==> config.mk <==
export PLATFORM = asap7
export DESIGN_NAME = bpsk_tx_framer
export DESIGN_NICKNAME = d
export VERILOG_FILES = /design/src/rtl/bpsk_pkg.sv /design/src/rtl/bpsk_bit_timer.sv /design/src/rtl/bpsk_tx_framer.sv
export SDC_FILE = /design/constraint.sdc
export NUM_CORES = 1
export LEC_CHECK = 0
export ABC_AREA = 1
export ABC_CLOCK_PERIOD_IN_PS = 310
export BUFFER_PORTS_ARGS = -buffer_cell BUFx2_ASAP7_75t_R
export CAP_MARGIN = 25
export CORE_MARGIN = 1.5
export CORE_UTILIZATION = 26
export CORNER = TC
export CTS_CLUSTER_SIZE = 20
export DETAILED_ROUTE_END_ITERATION = 10
export PLACE_DENSITY = 0.49
export SLEW_MARGIN = 0
export SYNTH_ARGS = -nofsm -noshare
export SYNTH_HDL_FRONTEND = slang
export SYNTH_SLANG_ARGS = --single-unit
==> constraint.sdc <==
# times in ps, capacitances in fF
create_clock -name clk -period 310 [get_ports clk]
set_input_delay 46.5 -clock clk [delete_from_list [all_inputs] [get_ports clk]]
set_output_delay 46.5 -clock clk [all_outputs]
set_load 5 [all_outputs]
==> src/rtl/bpsk_pkg.sv <==
// Shared types and constants for the BPSK transmit framer.
// The state enum is common to the framer and any logic that observes its progress.
package bpsk_pkg;

    localparam int LEN_BITS = 8;
    localparam logic [15:0] DEFAULT_SYNC_WORD = 16'hD391;

    typedef enum logic [2:0] {
        ST_IDLE,
        ST_PREAMBLE,
        ST_SYNC,
        ST_HEADER,
        ST_PAYLOAD,
        ST_GUARD
    } framer_state_t;

    function automatic int max4(input int a, input int b, input int c, input int d);
        int m;
        m = a;
        if (b > m) m = b;
        if (c > m) m = c;
        if (d > m) m = d;
        return m;
    endfunction

endpackage

==> src/rtl/bpsk_bit_timer.sv <==
// Sample counter that marks the last clock of each transmitted bit.
// Held at zero while disabled so each frame starts on a fresh bit.
module bpsk_bit_timer #(
    parameter int SAMPLES_PER_BIT = 20
) (
    input  logic clk,
    input  logic rst,
    input  logic en,
    output logic boundary
);

    localparam int CNT_W = (SAMPLES_PER_BIT > 2) ? $clog2(SAMPLES_PER_BIT) : 1;
    localparam logic [CNT_W-1:0] LAST_TICK = CNT_W'(SAMPLES_PER_BIT - 1);

    logic [CNT_W-1:0] tick_reg;

    always_ff @(posedge clk or posedge rst) begin
        if (rst) begin
            tick_reg <= '0;
        end else if (!en || tick_reg == LAST_TICK) begin
            tick_reg <= '0;
        end else begin
            tick_reg <= tick_reg + 1'b1;
        end
    end

    assign boundary = en && (tick_reg == LAST_TICK);

endmodule

==> src/rtl/bpsk_tx_framer.sv <==
// Frame sequencer feeding the BPSK modem: preamble, sync word, length byte,
// payload bytes (MSB first) and trailing guard zeros, one bit per SAMPLES_PER_BIT clocks.
module bpsk_tx_framer
    import bpsk_pkg::*;
#(
    parameter int SAMPLES_PER_BIT = 20,
    parameter int PREAMBLE_BITS   = 16,
    parameter int SYNC_BITS       = 16,
    parameter logic [SYNC_BITS-1:0] SYNC_WORD = SYNC_BITS'(DEFAULT_SYNC_WORD),
    parameter int GUARD_BITS      = 8
) (
    input  logic                clk,
    input  logic                rst,
    input  logic                start,
    input  logic [LEN_BITS-1:0] len,
    input  logic [7:0]          byte_data,
    input  logic                byte_valid,
    output logic                byte_ready,
    output logic                busy,
    output logic                done,
    output logic                underrun,
    output logic                bit_data_out,
    output logic                bit_en_out
);

    localparam int MAX_FIELD = max4(PREAMBLE_BITS, SYNC_BITS, GUARD_BITS, 8);
    localparam int IDX_W     = (MAX_FIELD > 1) ? $clog2(MAX_FIELD) : 1;

    localparam logic [IDX_W-1:0] PRE_LAST   = IDX_W'(PREAMBLE_BITS - 1);
    localparam logic [IDX_W-1:0] SYNC_LAST  = IDX_W'(SYNC_BITS - 1);
    localparam logic [IDX_W-1:0] BYTE_LAST  = IDX_W'(7);
    localparam logic [IDX_W-1:0] GUARD_LAST = IDX_W'(GUARD_BITS - 1);

    framer_state_t        state_reg,   state_next;
    logic [IDX_W-1:0]     bit_idx_reg, bit_idx_next;
    logic [LEN_BITS-1:0]  len_cnt_reg, len_cnt_next;
    logic [7:0]           shift_reg,   shift_next;
    logic [SYNC_BITS-1:0] sync_reg,    sync_next;
    logic                 done_reg,    done_next;

    logic       boundary;
    logic [7:0] fetch_byte;

    bpsk_bit_timer #(
        .SAMPLES_PER_BIT(SAMPLES_PER_BIT)
    ) u_bit_timer (
        .clk      (clk),
        .rst      (rst),
        .en       (busy),
        .boundary (boundary)
    );

    always_ff @(posedge clk or posedge rst) begin
        if (rst) begin
            state_reg   <= ST_IDLE;
            bit_idx_reg <= '0;
            len_cnt_reg <= '0;
            shift_reg   <= '0;
            sync_reg    <= '0;
            done_reg    <= 1'b0;
        end else begin
            state_reg   <= state_next;
            bit_idx_reg <= bit_idx_next;
            len_cnt_reg <= len_cnt_next;
            shift_reg   <= shift_next;
            sync_reg    <= sync_next;
            done_reg    <= done_next;
        end
    end

    // A missing byte is replaced by zeros so the frame keeps its advertised length.
    assign fetch_byte = byte_valid ? byte_data : 8'h00;

    always_comb begin
        state_next   = state_reg;
        bit_idx_next = bit_idx_reg;
        len_cnt_next = len_cnt_reg;
        shift_next   = shift_reg;
        sync_next    = sync_reg;
        done_next    = 1'b0;
        byte_ready   = 1'b0;

        unique case (state_reg)
            ST_IDLE: begin
                if (start) begin
                    state_next   = ST_PREAMBLE;
                    bit_idx_next = '0;
                    len_cnt_next = len;
                    shift_next   = len;
                    sync_next    = SYNC_WORD;
                end
            end
            ST_PREAMBLE: begin
                if (boundary) begin
                    if (bit_idx_reg == PRE_LAST) begin
                        state_next   = ST_SYNC;
                        bit_idx_next = '0;
                    end else begin
                        bit_idx_next = bit_idx_reg + 1'b1;
                    end
                end
            end
            ST_SYNC: begin
                if (boundary) begin
                    sync_next = sync_reg << 1;
                    if (bit_idx_reg == SYNC_LAST) begin
                        state_next   = ST_HEADER;
                        bit_idx_next = '0;
                    end else begin
                        bit_idx_next = bit_idx_reg + 1'b1;
                    end
                end
            end
            // Header and payload bytes share the same shift-out and fetch path.
            ST_HEADER, ST_PAYLOAD: begin
                if (boundary) begin
                    if (bit_idx_reg == BYTE_LAST) begin
                        bit_idx_next = '0;
                        if (len_cnt_reg != '0) begin
                            state_next   = ST_PAYLOAD;
                            byte_ready   = 1'b1;
                            shift_next   = fetch_byte;
                            len_cnt_next = len_cnt_reg - 1'b1;
                        end else begin
                            state_next = ST_GUARD;
                        end
                    end else begin
                        shift_next   = shift_reg << 1;
                        bit_idx_next = bit_idx_reg + 1'b1;
                    end
                end
            end
            ST_GUARD: begin
                if (boundary) begin
                    if (bit_idx_reg == GUARD_LAST) begin
                        state_next   = ST_IDLE;
                        bit_idx_next = '0;
                        done_next    = 1'b1;
                    end else begin
                        bit_idx_next = bit_idx_reg + 1'b1;
                    end
                end
            end
            default: begin
                state_next = ST_IDLE;
            end
        endcase
    end

    always_comb begin
        bit_data_out = 1'b0;
        unique case (state_reg)
            ST_PREAMBLE:           bit_data_out = ~bit_idx_reg[0];
            ST_SYNC:               bit_data_out = sync_reg[SYNC_BITS-1];
            ST_HEADER, ST_PAYLOAD: bit_data_out = shift_reg[7];
            default:               bit_data_out = 1'b0;
        endcase
    end

    assign busy       = (state_reg != ST_IDLE);
    assign bit_en_out = busy;
    assign done       = done_reg;
    assign underrun   = byte_ready & ~byte_valid;

endmodule
# After elaboration in Yosys (flattened, before gate mapping)
# Cells that the tools add are included.
# classes
mux	39
addsub	3
eq_ne	21
n_bitwise	3
reduce_logical	17
# op_table
operator	count
$mux 8	8
$mux 16	2
$pmux 16 s2	1
$pmux 8 s2	2
$mux 3	9
$mux 4	5
$ne 2x2->1 const B	10
$pmux 3 s5	1
$pmux 4 s3	1
$reduce_and 9->1	1
$mux 1	8
$reduce_and 4->1	2
$reduce_bool 8->1	1
$sub 8x1->8 const B	1
$eq 3x2->1 const B	2
$eq 3x3->1 const B	2
$reduce_bool 3->1	2
$add 5x1->5 const B	1
$eq 5x5->1 const B	1
$mux 5	1
$reduce_and 5->1	1
$add 4x1->4 const B	1
$eq 4x3->1 const B	1
$eq 4x4->1 const B	1
14 further kinds	18
# totals
elab_cells	90
in_bits	20
output_inout_bits	6
regBits	45

# Depth between registers and ports, before layout
# Gate-level depths: netlist of run 1.
# logic_depth
word_depth	6
depth_mapped	10
ltp_nobuf	8

# By module
# Synthesis of run 1 repeated with hierarchy kept, for this count alone.
# unflattened
hier_cells	341
hier_area_um2	44.046
# modules_own_cells
mod	cells_each	seq_area_each_um2	instances	area_per_inst_um2
bpsk_tx_framer	308	15.163	1	39.716
bpsk_bit_timer	33	1.895	1	4.330

# Worst setup path after synthesis of run 1
# No wires, ideal clock.
# synth_timing
path_type	reg2out
startpoint	register state_reg[2]
endpoint	output port underrun
n_path_buf	1
path_slack_ps	-7.3
required_ps	263.5
path_stages_with_launch	7
arrival_time_ps	270.8
cell_sequence	DFFASRHQNx1 -> BUFx6f -> NAND3x2 -> NAND3x1 -> INVx1 -> AND4x1 -> AND2x2
# synth_via
elab_chain_len	5
elab_cells_between_ends	8
classes_between	eq/ne (2); mux (2); bitwise (1); reduce/logical (3)
# synth_rtl
item	line	text
start: declaration	bpsk_tx_framer.sv:34	framer_state_t state_reg, state_next;
start signal: assignment	bpsk_tx_framer.sv:62	state_reg <= state_next;
$reduce_bool 3->1	bpsk_tx_framer.sv:160	assign busy = (state_reg != ST_IDLE);
named net bit_en_out	bpsk_tx_framer.sv:23	output logic bit_en_out
$logic_and 1x1->1	bpsk_bit_timer.sv:27	assign boundary = en && (tick_reg == LAST_TICK);
$mux 1	bpsk_tx_framer.sv:116	if (boundary) begin
$mux 1	bpsk_tx_framer.sv:83	unique case (state_reg)
named net byte_ready	bpsk_tx_framer.sv:18	output logic byte_ready,
$and 1x1->1	bpsk_tx_framer.sv:163	assign underrun = byte_ready & ~byte_valid;
end: declaration	bpsk_tx_framer.sv:21	output logic underrun,
# The timed path passes the listed nets, and every way through them passes these cells.

# Final worst setup path of run 1
# layout_timing
startpoint	register state_reg[2]
endpoint	output port underrun
# layout_via
elab_chain_len	5
elab_cells_between_ends	8
classes_between	eq/ne (2); mux (2); bitwise (1); reduce/logical (3)
# layout_rtl
item	line
$reduce_bool 3->1	bpsk_tx_framer.sv:160
$logic_and 1x1->1	bpsk_bit_timer.sv:27
$mux 1	bpsk_tx_framer.sv:116
$mux 1 *	bpsk_tx_framer.sv:83
$and 1x1->1 *	bpsk_tx_framer.sv:163
# Mark *: on every way between the ends. The rest lies on a longest branch, timed or not.

==> impl_results.md, run 1 <==
- DR vias: 3141
- Die Height: 16.2 µm
- Critical Path End Type: output port
- Synth top cells by count: NOR2x1 (67), NAND2x1 (49), DFFASRHQNx1 (45)
- Placed Instances: 530
- Failing checks: negative setup slack
- Slew of the pin with the lowest slew margin: 205 ps
- Area delta synth->final: 26.0%
- TritonCTS clock tree: built
- Critical path arrival: 283 ps
- Post-synth top area share: 37.6%
- Largest net degree at the start of global routing: 46
- Sink Count: 45
- Final net count: 484
- Register bit total from synthesis: 45
- GR Util All Layers: 4.31%
- Post-DR wirelength/cell: 1.59 µm
- FFs w/ async S/R, synth: 100%
- Final worst setup slack: -19.7 ps
- Max Freq: 3030 MHz
- Worst rel slew slack: 36.0%
- Clock Latency Late Sink: 59 ps
- GRT overflow: 0
- HP Class: input pin to flop
- Layout cell share with drive strength beyond 1: 25.6%
- Worst R2R Path Depth: 10
- HPWL Detailed: 675 µm
- Area after DPL: 53.7 µm²
- Worst vdd ir: 4.73 mV
- Post-place setup slack: 9.95 ps
- Max-Cap Viols: 0
- IO Port Bufs: 25
- Vias/cell: 5.61
- H-tree depth: 2
- Global-route wire length before repair: 1460 µm
- Total power: 1.41 mW
- Clock Root Buffer: BUFx4
- Status: finished with violations
- Synth area leaders: DFFASRHQNx1 (38%), NOR2x1 (13%), OAI21x1 (10%)
- Slew Limit Fails: 0
- CTS clock-pin slew for the worst setup and hold paths: 25 ps
- Worst r2r src: state_reg[1]
- R2R Setup Slk: 12 ps
- Top FF cell, synth: DFFASRHQNx1
- Final hold slack: 28.5 ps
- Worst Skew: 3.61 ps
- Finished layout cell area: 57.1 µm²
- Setup crit start kind: flop
- WHS Path Cells: 5
- Critical path type: flop to output port
- Post-synthesis sequential area ratio: 37.6%
- Hold Vio Cnt, Final: 0
- Fin util: 33.4%
- Max FFs per register: 16
- Row cnt: 48
- Clk buf depth: 2
- DRT Pass-1 Iters: 3
- Power per cell area: 24800 nW/µm²
- Setup TNS: -48.1 ps
- Max FO, Critical Path: 3
- P_leak: 38.5 nW
- Period utilisation layout: 106%
- Synth area leader: DFFASRHQNx1
- Netlist Area Pre-Place: 45.3 µm²
- Syn Inst Count: 346
- Vias in the first global route: 3059
- Hold_sp: len[5]
- Boundary Pins: 26
- Min Tclk post-route: 330 ps
- Overall die width: 16.2 µm
- Initial core utilization: 26.5%
- Num CTS Buffers: 5
- Mapped Avg Cell Area: 0.131 µm²
- Ys Warns: 1
- ANT cells: 0
- Die area: 262 µm²
- Antenna viol nets, final: 0
- Setup repair after global routing missed its margin: true
- Core area: 171 µm²
- Synth unique cells: 27
- Count leader, synth: NOR2x1
- Worst setup path start: state_reg[2]
- WL final: 893 µm
- R2R Path End: state_reg[0]
- DRT iter0 DRCs: 29
- Non-Filler Instances: 560
- Routability congestion estimate from global placement: 0.505
- Critical Path RT: 264 ps
- End of the critical path: underrun
- Final setup viols: 3
- DRC violations left: 0
==> layout by cell type (no fill, tap or decap) <==
master	n
NOR2x1	66
NAND2x1	47
BUFx3	47
DFFASRHQNx1	45
TIEHIx1	45
OAI21x1	40
INVx1	36
AOI21x1	27
BUFx2	23
AO21x1	19
NAND3x1	8
NAND2x2	7
OA21x2	7
AND2x2	6
AND3x1	6
BUFx4	6
BUFx6f	6
INVx3	3
OR3x1	3
INVx2	3
XOR2x2	3
NOR2x2	2
NAND3x2	1
INVx4	1
OAI22x1	1
NOR3x1	1
AND4x2	1
AND2x4	1
AO221x1	1
BUFx10	1
BUFx12f	1
==> logic make-up after synthesis <==
| group | Yosys count | synth area share (%) |
|---|---|---|
| other | 1 | 0.0965 |
| AOI/OAI and AO/OA | 95 | 23.1 |
| buffers and inverters | 53 | 6.60 |
| DFF | 45 | 37.6 |
| and+or+nand+nor | 149 | 31.5 |
| xor gates and xnor gates | 3 | 1.06 |
==> worst min path at each step <==
stage | slack (ps) | to
2_1_floorplan | 55 | sync_reg[14]
3_3_place_gp | 56 | sync_reg[8]
3_5_place_dp | 57 | sync_reg[14]
4_1_cts | 27 | len_cnt_reg[5]
5_1_grt | 29 | len_cnt_reg[0]
6_report | 28 | len_cnt_reg[5]
==> what timing repair did <==
item / 4_1_cts / 5_1_grt
setup buffers: 21 / 2
resized for setup: 10 / 3
setup endpoints to repair: 5 / 7
pin swaps: 7 / 8
hold buffers: 0 / 0
cloned: 0 / 1
==> layout make-up <==
| class | count | area (µm²) |
|---|---|---|
| flip-flops and latches | 45 | 17.1 |
| repair buffers | 78 | 7.03 |
| clock buffers | 6 | 0.714 |
| fillers | 854 | 114 |
| multi-input cells | 247 | 25.5 |
| tie cells | 45 | 1.97 |
| well taps | 96 | 2.80 |
| clock inverters | 1 | 0.0729 |
| inverters | 42 | 1.98 |
==> critical path, cell delays in order (launching register included) <==
cell and delay (ps):
DFFASRHQNx1 65, BUFx3 28, NAND3x2 20, NAND3x1 17, INVx1 15, AND4x2 39, AND2x4 21, BUFx6f 18
==> metal layers <==
| metal | vias up | wire, µm | global-route usage, % |
|---|---|---|---|
| M2 | 1769 | 399 | 9.90 |
| M1 | 1291 | - | - |
| M5 | 0 | 13 | 1.14 |
| M4 | 10 | 57 | 1.74 |
| M7 | - | 0 | 0 |
| M6 | 0 | 0 | 0 |
| M3 | 71 | 422 | 8.25 |
==> power breakdown <==
group	total [mW]	switching [mW]	internal [mW]
Sequential	0.328	0.0546	0.273
Clock	0.101	0.0571	0.0442
Combinational	0.986	0.585	0.401
(Power assumes the default switching activity.)
==> inputs of run 2 (changes only) <==
- ABC_CLOCK_PERIOD_IN_PS: 310 -> 380
- PLACE_DENSITY: 0.49 -> 0.47
- clock period: 310 -> 380 ps (I/O delays scaled with it)
==> run 2 against run 1 <==
The run now ends clean. Register-to-register slack gained 11 ps. Clock power shrank 16%. Via count shrank 1.6%. Final cell count shrank 4.3%. Wire length shrank 3.0%. Non-clock buffer count shrank 25. Highest routed layer unchanged.
==> impl_results.md, run 2 (synthesized netlist as in run 1, its figures left out) <==
- Non-Filler Instances: 536
- Final net count: 459
- HP Class: input pin to flop
- Setup crit start kind: flop
- CTS clock-pin slew for the worst setup and hold paths: 31 ps
- Placed Instances: 510
- Sink Count: 45
- Final setup viols: 0
- Clock Latency Late Sink: 61 ps
- Proportion of power drawn by the clock network: 7.8%
- Boundary Pins: 26
- Status: finished clean
- Largest net degree at the start of global routing: 46
- Layout cell share with drive strength beyond 1: 21.4%
- Critical-path top delay cell: DFFASRHQNx1
- Routability congestion estimate from global placement: 0.531
- Max FO, Critical Path: 7
- Vias in the first global route: 2916
- DRT iter0 DRCs: 52
- Period utilisation layout: 96.3%
- Overall die width: 16.2 µm
- Reg power frac: 25.1%
- Clk buf depth: 2
- Die Height: 16.2 µm
- Final hold slack: 35.6 ps
- Critical Path End Type: output port
- Hold_buf cts: 0
- Worst r2r src: state_reg[2]
- H-tree depth: 2
- Finished layout cell area: 54.6 µm²
- Most common cell on crit path: NAND3x2
- WHS Path Cells: 5
- Die area: 262 µm²
- Fin util: 32.0%
- Worst setup path start: state_reg[1]
- Vias/cell: 5.76
- Crit path largest cell delay: 71 ps
- Worst path depth: 7
- Setup TNS: 0 ps
- GR Util All Layers: 4.17%
- Switching Fraction: 52.0%
- Min Tclk post-route: 366 ps
- Row cnt: 48
- HPWL Detailed: 656 µm
- Worst vdd ir: 3.56 mV
- Post-place setup slack: 42.4 ps
- WL final: 866 µm
- Gate power share: 67.0%
- Antenna viol nets, final: 0
- Max FFs per register: 16
- Area delta synth->final: 20.5%
- Commonest non-fill, non-tap cell in the layout: NOR2x1
- Cell Int Power: 0.517 mW
- Worst R2R Path Depth: 11
- TritonCTS clock tree: built
- Hold_sp: len[5]
- Post-DR wirelength/cell: 1.62 µm
- Slew of the pin with the lowest slew margin: 202 ps
- Total power: 1.08 mW
- DRC violations left: 0
- Initial core utilization: 26.5%
- Slew Limit Fails: 0
- ANT cells: 0
- DR vias: 3090
- Critical path arrival: 309 ps
- Clock Root Buffer: BUFx4
- DRT Pass-1 Iters: 3
- Core area: 171 µm²
- Net Switching: 0.560 mW
- Crit-path leading delay family: simple AND/OR/NAND/NOR gates
- Final worst setup slack: 13.9 ps
- IO Port Bufs: 25
- Most frequent cells in the layout: NOR2x1 (65), NAND2x1 (49), DFFASRHQNx1 (45), TIEHIx1 (45), OAI21x1 (40)
- CP Buf/Inv Count: 3
- Setup repair after global routing missed its margin: false
- Num CTS Buffers: 5
- Area after DPL: 51.8 µm²
- Critical Path RT: 323 ps
- Power per cell area: 19700 nW/µm²
- GRT overflow: 0
- Worst rel slew slack: 36.9%
- Critical path type: flop to output port
- P_leak: 34.4 nW
- Worst path cell trace: BUFx6f -> NAND3x2 -> NAND3x2 -> INVx2 -> AND4x1 -> AND2x2 -> BUFx2
- Max-Cap Viols: 0
- Hold Vio Cnt, Final: 0
- Max Freq: 2730 MHz
- Global-route wire length before repair: 1420 µm
- Worst Skew: 4.38 ps
[run 2: cell types whose count changed in the layout (fill, tap and decap cells not counted), moves of 2 or more]
cell / previous run / this run
INVx6: 0 / 2
NAND2x2: 7 / 5
BUFx6f: 6 / 4
NAND2x1: 47 / 49
BUFx2: 23 / 25
BUFx3: 47 / 24
[run 2: layout make-up]
| class | count | area (µm²) |
|---|---|---|
| Tie cell | 45 | 1.97 |
| Timing Repair Buffer | 53 | 4.51 |
| Clock inverter | 3 | 0.321 |
| Sequential cell | 45 | 17.1 |
| Multi-Input combinational cell | 247 | 25.5 |
| Inverter | 42 | 1.98 |
| Clock buffer | 5 | 0.510 |
| Fill cell | 861 | 116 |
| Tap cell | 96 | 2.80 |
[run 2: worst paths after layout]
path	to	slack, ps
setup / recovery	underrun	14
hold / removal	len_cnt_reg[5]	36
setup reg to reg	sync_reg[13]	24
hold reg to reg	sync_reg[14]	54
max in group asynchronous	state_reg[0]	302
min in group asynchronous	sync_reg[9]	41
[run 2: repair_timing]
action                                  CTS  global route
setup buffers                             6            12
resized for setup                         4             4
endpoints found under the setup margin    3             1
pin swaps                                 0             3
[run 2: worst reg2reg max path: cells and delay by family (launching register included)]
kind                   cells  stage delay [ps]
AND/OR/NAND/NOR            3               72
AO/OA/AOI/OAI              2               43
buffers and inverters      6              159
flip-flops                 1               70
[run 2: routing by layer]
| layer | track usage (%) | wire [µm] |
|---|---|---|
| M5 | 1.22 | 19 |
| M4 | 1.61 | 59 |
| M2 | 9.81 | 381 |
| M7 | 0 | 0 |
| M3 | 7.77 | 404 |
| M6 | 0 | 0 |
[run 2: power by group through the flow]
stage          Sequential (mW)  Clock (mW)  Combinational, mW
2_1_floorplan            0.273           0              0.599
3_3_place_gp             0.284           0              0.665
3_5_place_dp             0.285           0              0.666
4_1_cts                  0.272      0.0872              0.694
5_1_grt                  0.275      0.0919              0.768
6_report                 0.271      0.0846              0.723
==> inputs of run 3 (changes only) <==
- ABC_AREA: 1 -> 0
- TNS_END_PERCENT: unset -> 100
==> run 3 against run 2 <==
Largest cell class unchanged. Die area fell by 5.9%. Combinational power fell by 98%. Hold slack got worse by 16 ps. Fmax fell by 0.81%. Synthesized cell count fell by 13%. Wire length rose by 13%. Critical endpoint unchanged. Via count rose by 7.0%. Clock power fell by 2%. Final cell count fell by 9.7%. Core utilization rose by 0.41 points.
==> impl_results.md, run 3 <==
- Area delta synth->final: 21.4%
- Critical path type: flop to output port
- Crit path largest cell delay: 79 ps
- WL final: 981 µm
- Initial core utilization: 26.7%
- Worst path depth: 6
- GR Util All Layers: 4.71%
- Max Freq: 2710 MHz
- Ys Warns: 1
- Min Tclk post-route: 369 ps
- Top FF cell, synth: DFFASRHQNx1
- P_leak: 47.0 nW
- End of the critical path: underrun
- Status: finished clean
- Max FO, Critical Path: 6
- Worst setup path start: state_reg[2]
- Finished layout cell area: 51.1 µm²
- Global-route wire length before repair: 1510 µm
- Count leader, synth: DFFASRHQNx1
- Worst path cell trace: BUFx6f -> OR2x2 -> AND2x4 -> OR5x1 -> NOR2x1 -> BUFx3
- Sink Count: 45
- R2R Setup Slk: 58 ps
- Layout cell share with drive strength beyond 1: 30.6%
- HPWL Detailed: 672 µm
- Post-DR wirelength/cell: 2.03 µm
- Vias in the first global route: 3000
- CTS clock-pin slew for the worst setup and hold paths: 30 ps
- DR vias: 3307
- Mapped Avg Cell Area: 0.139 µm²
- Clock Latency Late Sink: 61 ps
- Boundary Pins: 26
- Post-synthesis sequential area ratio: 40.6%
- Slew Limit Fails: 0
- Wl on M2: 398 µm
- DR WL M4: 65 µm
- FFs w/ async S/R, synth: 100%
- TritonCTS clock tree: built
- IO Port Bufs: 25
- Syn Inst Count: 302
- Worst Skew: 5.16 ps
- Overall die width: 15.7 µm
- Vias/cell: 6.83
- Critical Path End Type: output port
- GRT overflow: 0
- Worst vdd ir: 1.16 mV
- Critical-path top delay cell: DFFASRHQNx1
- H-tree depth: 2
- HP Class: input pin to flop
- Slew of the pin with the lowest slew margin: 209 ps
- Detail Route M3 WL: 473 µm
- Synth area leader: DFFASRHQNx1
- Antenna viol nets, final: 0
- Setup TNS: 0 ps
- DRT Pass-1 Iters: 4
- Clock Root Buffer: BUFx4
- Hold_buf cts: 0
- Row cnt: 46
- Largest net degree at the start of global routing: 46
- Netlist Area Pre-Place: 42.1 µm²
- Max FFs per register: 16
- Synth unique cells: 37
- Area after DPL: 47.9 µm²
- DRC violations left: 0
- Critical path arrival: 312 ps
- Crit-path leading delay family: simple AND/OR/NAND/NOR gates
- Multi-input gate area: 22.3 µm²
- Synth area leaders: DFFASRHQNx1 (41%), OR3x1 (5.0%), AO221x1 (4.9%)
- Core area: 158 µm²
- ANT cells: 0
- Die area: 247 µm²
- Seq. cell area: 17.1 µm²
- Final hold slack: 19.9 ps
- Setup repair after global routing missed its margin: false
- Most frequent cells in the layout: DFFASRHQNx1 (45), TIEHIx1 (45), BUFx3 (32)
- Die Height: 15.7 µm
- Synth top cells by count: DFFASRHQNx1 (45), INVx1 (26), OR3x1 (24)
- Critical Path RT: 323 ps
- Routability congestion estimate from global placement: 0.556
- R2R Path End: bit_idx_reg[1]
- Fill cells: 778
- Final setup viols: 0
- Worst R2R Path Depth: 7
- Worst rel slew slack: 34.6%
- DRT iter0 DRCs: 61
- Fin util: 32.4%
- Num CTS Buffers: 5
- CP Buf/Inv Count: 2
- Power per cell area: 3780 nW/µm²
- Setup crit start kind: flop
- WHS Path Cells: 3
- Final net count: 411
- Worst r2r src: state_reg[2]
- Clk buf depth: 2
- Register bit total from synthesis: 45
- Hold Vio Cnt, Final: 0
- Post-synth top area share: 40.6%
- Max-Cap Viols: 0
- Period utilisation layout: 97.1%
==> run 3: changes by cell type after synthesis, moves of 9 or more <==
cell / delta
OR3x1: +21
OA21x2: +13
AO32x1: +9
NOR2x1: -55
AOI21x1: -13
AND4x1: +10
INVx1: -12
AO221x1: +13
OAI21x1: -27
AND3x1: +14
NAND2x1: -37
==> run 3: cells by family after synthesis <==
group | share of synthesized area (%)
buf+inv | 6.62
other cells | 0.104
flops | 40.6
xor+xnor | 1.53
compound gates | 26.7
simple gates | 24.5
==> run 3: area by class of cell <==
cell class              count  share of cell area [%]
multi-input cells         209                    43.6
flip-flops and latches     45                    33.4
repair buffers             58                    9.48
well taps                  92                    5.25
tie cells                  45                    3.85
inverters                  27                    2.40
clock buffers               5                   0.999
clock inverters             3                   0.999
==> run 3: worst min path at each step <==
stage                  from        endpoint  slack [ps]
2_1_floorplan   sync_reg[1]     sync_reg[1]          54
3_3_place_gp    sync_reg[1]     sync_reg[1]          55
3_5_place_dp   sync_reg[13]    sync_reg[13]          56
4_1_cts              len[0]  len_cnt_reg[0]          21
5_1_grt              len[0]  len_cnt_reg[0]          20
6_report             len[0]  len_cnt_reg[0]          20
==> run 3: metal layers <==
metal / share of wire [%] / vias up / GRT usage (%)
M1: - / 1244 / -
M2: 41 / 1873 / 10.6
M3: 48 / 157 / 9.41
M4: 6.6 / 33 / 1.25
M5: 4.4 / 0 / 1.64
M6: 0 / 0 / 0
M7: 0 / - / 0
==> run 3: through the flow <==
step,cells,setup slack [ps],power (mW)
finish,484,10.9,0.193
global route,484,0.269,0.201
CTS,465,1.56,0.196
detailed placement,453,52.0,0.114
global placement,453,50.7,0.114
floorplan,346,69.9,0.109
==> run 3: worst min-delay path: stages <==
cell and delay [ps]:
BUFx2 19, AOI21x1 12, AOI22x1 9
==> run 3: power by group <==
group          internal, mW  leakage, nW  total (mW)  switching [mW]
Clock                0.0290        0.969      0.0826          0.0536
Sequential           0.0955         7.75      0.0955               0
Combinational       0.00546         38.3      0.0150         0.00952
Total                 0.130         47.0       0.193          0.0631
==> run 3: timing repair <==
action                                 4_1_cts  5_1_grt
cloned                                       0        1
setup endpoints to repair                    4        2
gates resized for setup                      1        7
setup buffers                                4       18
pin swaps                                    0        2
endpoints found under the hold margin        0        0
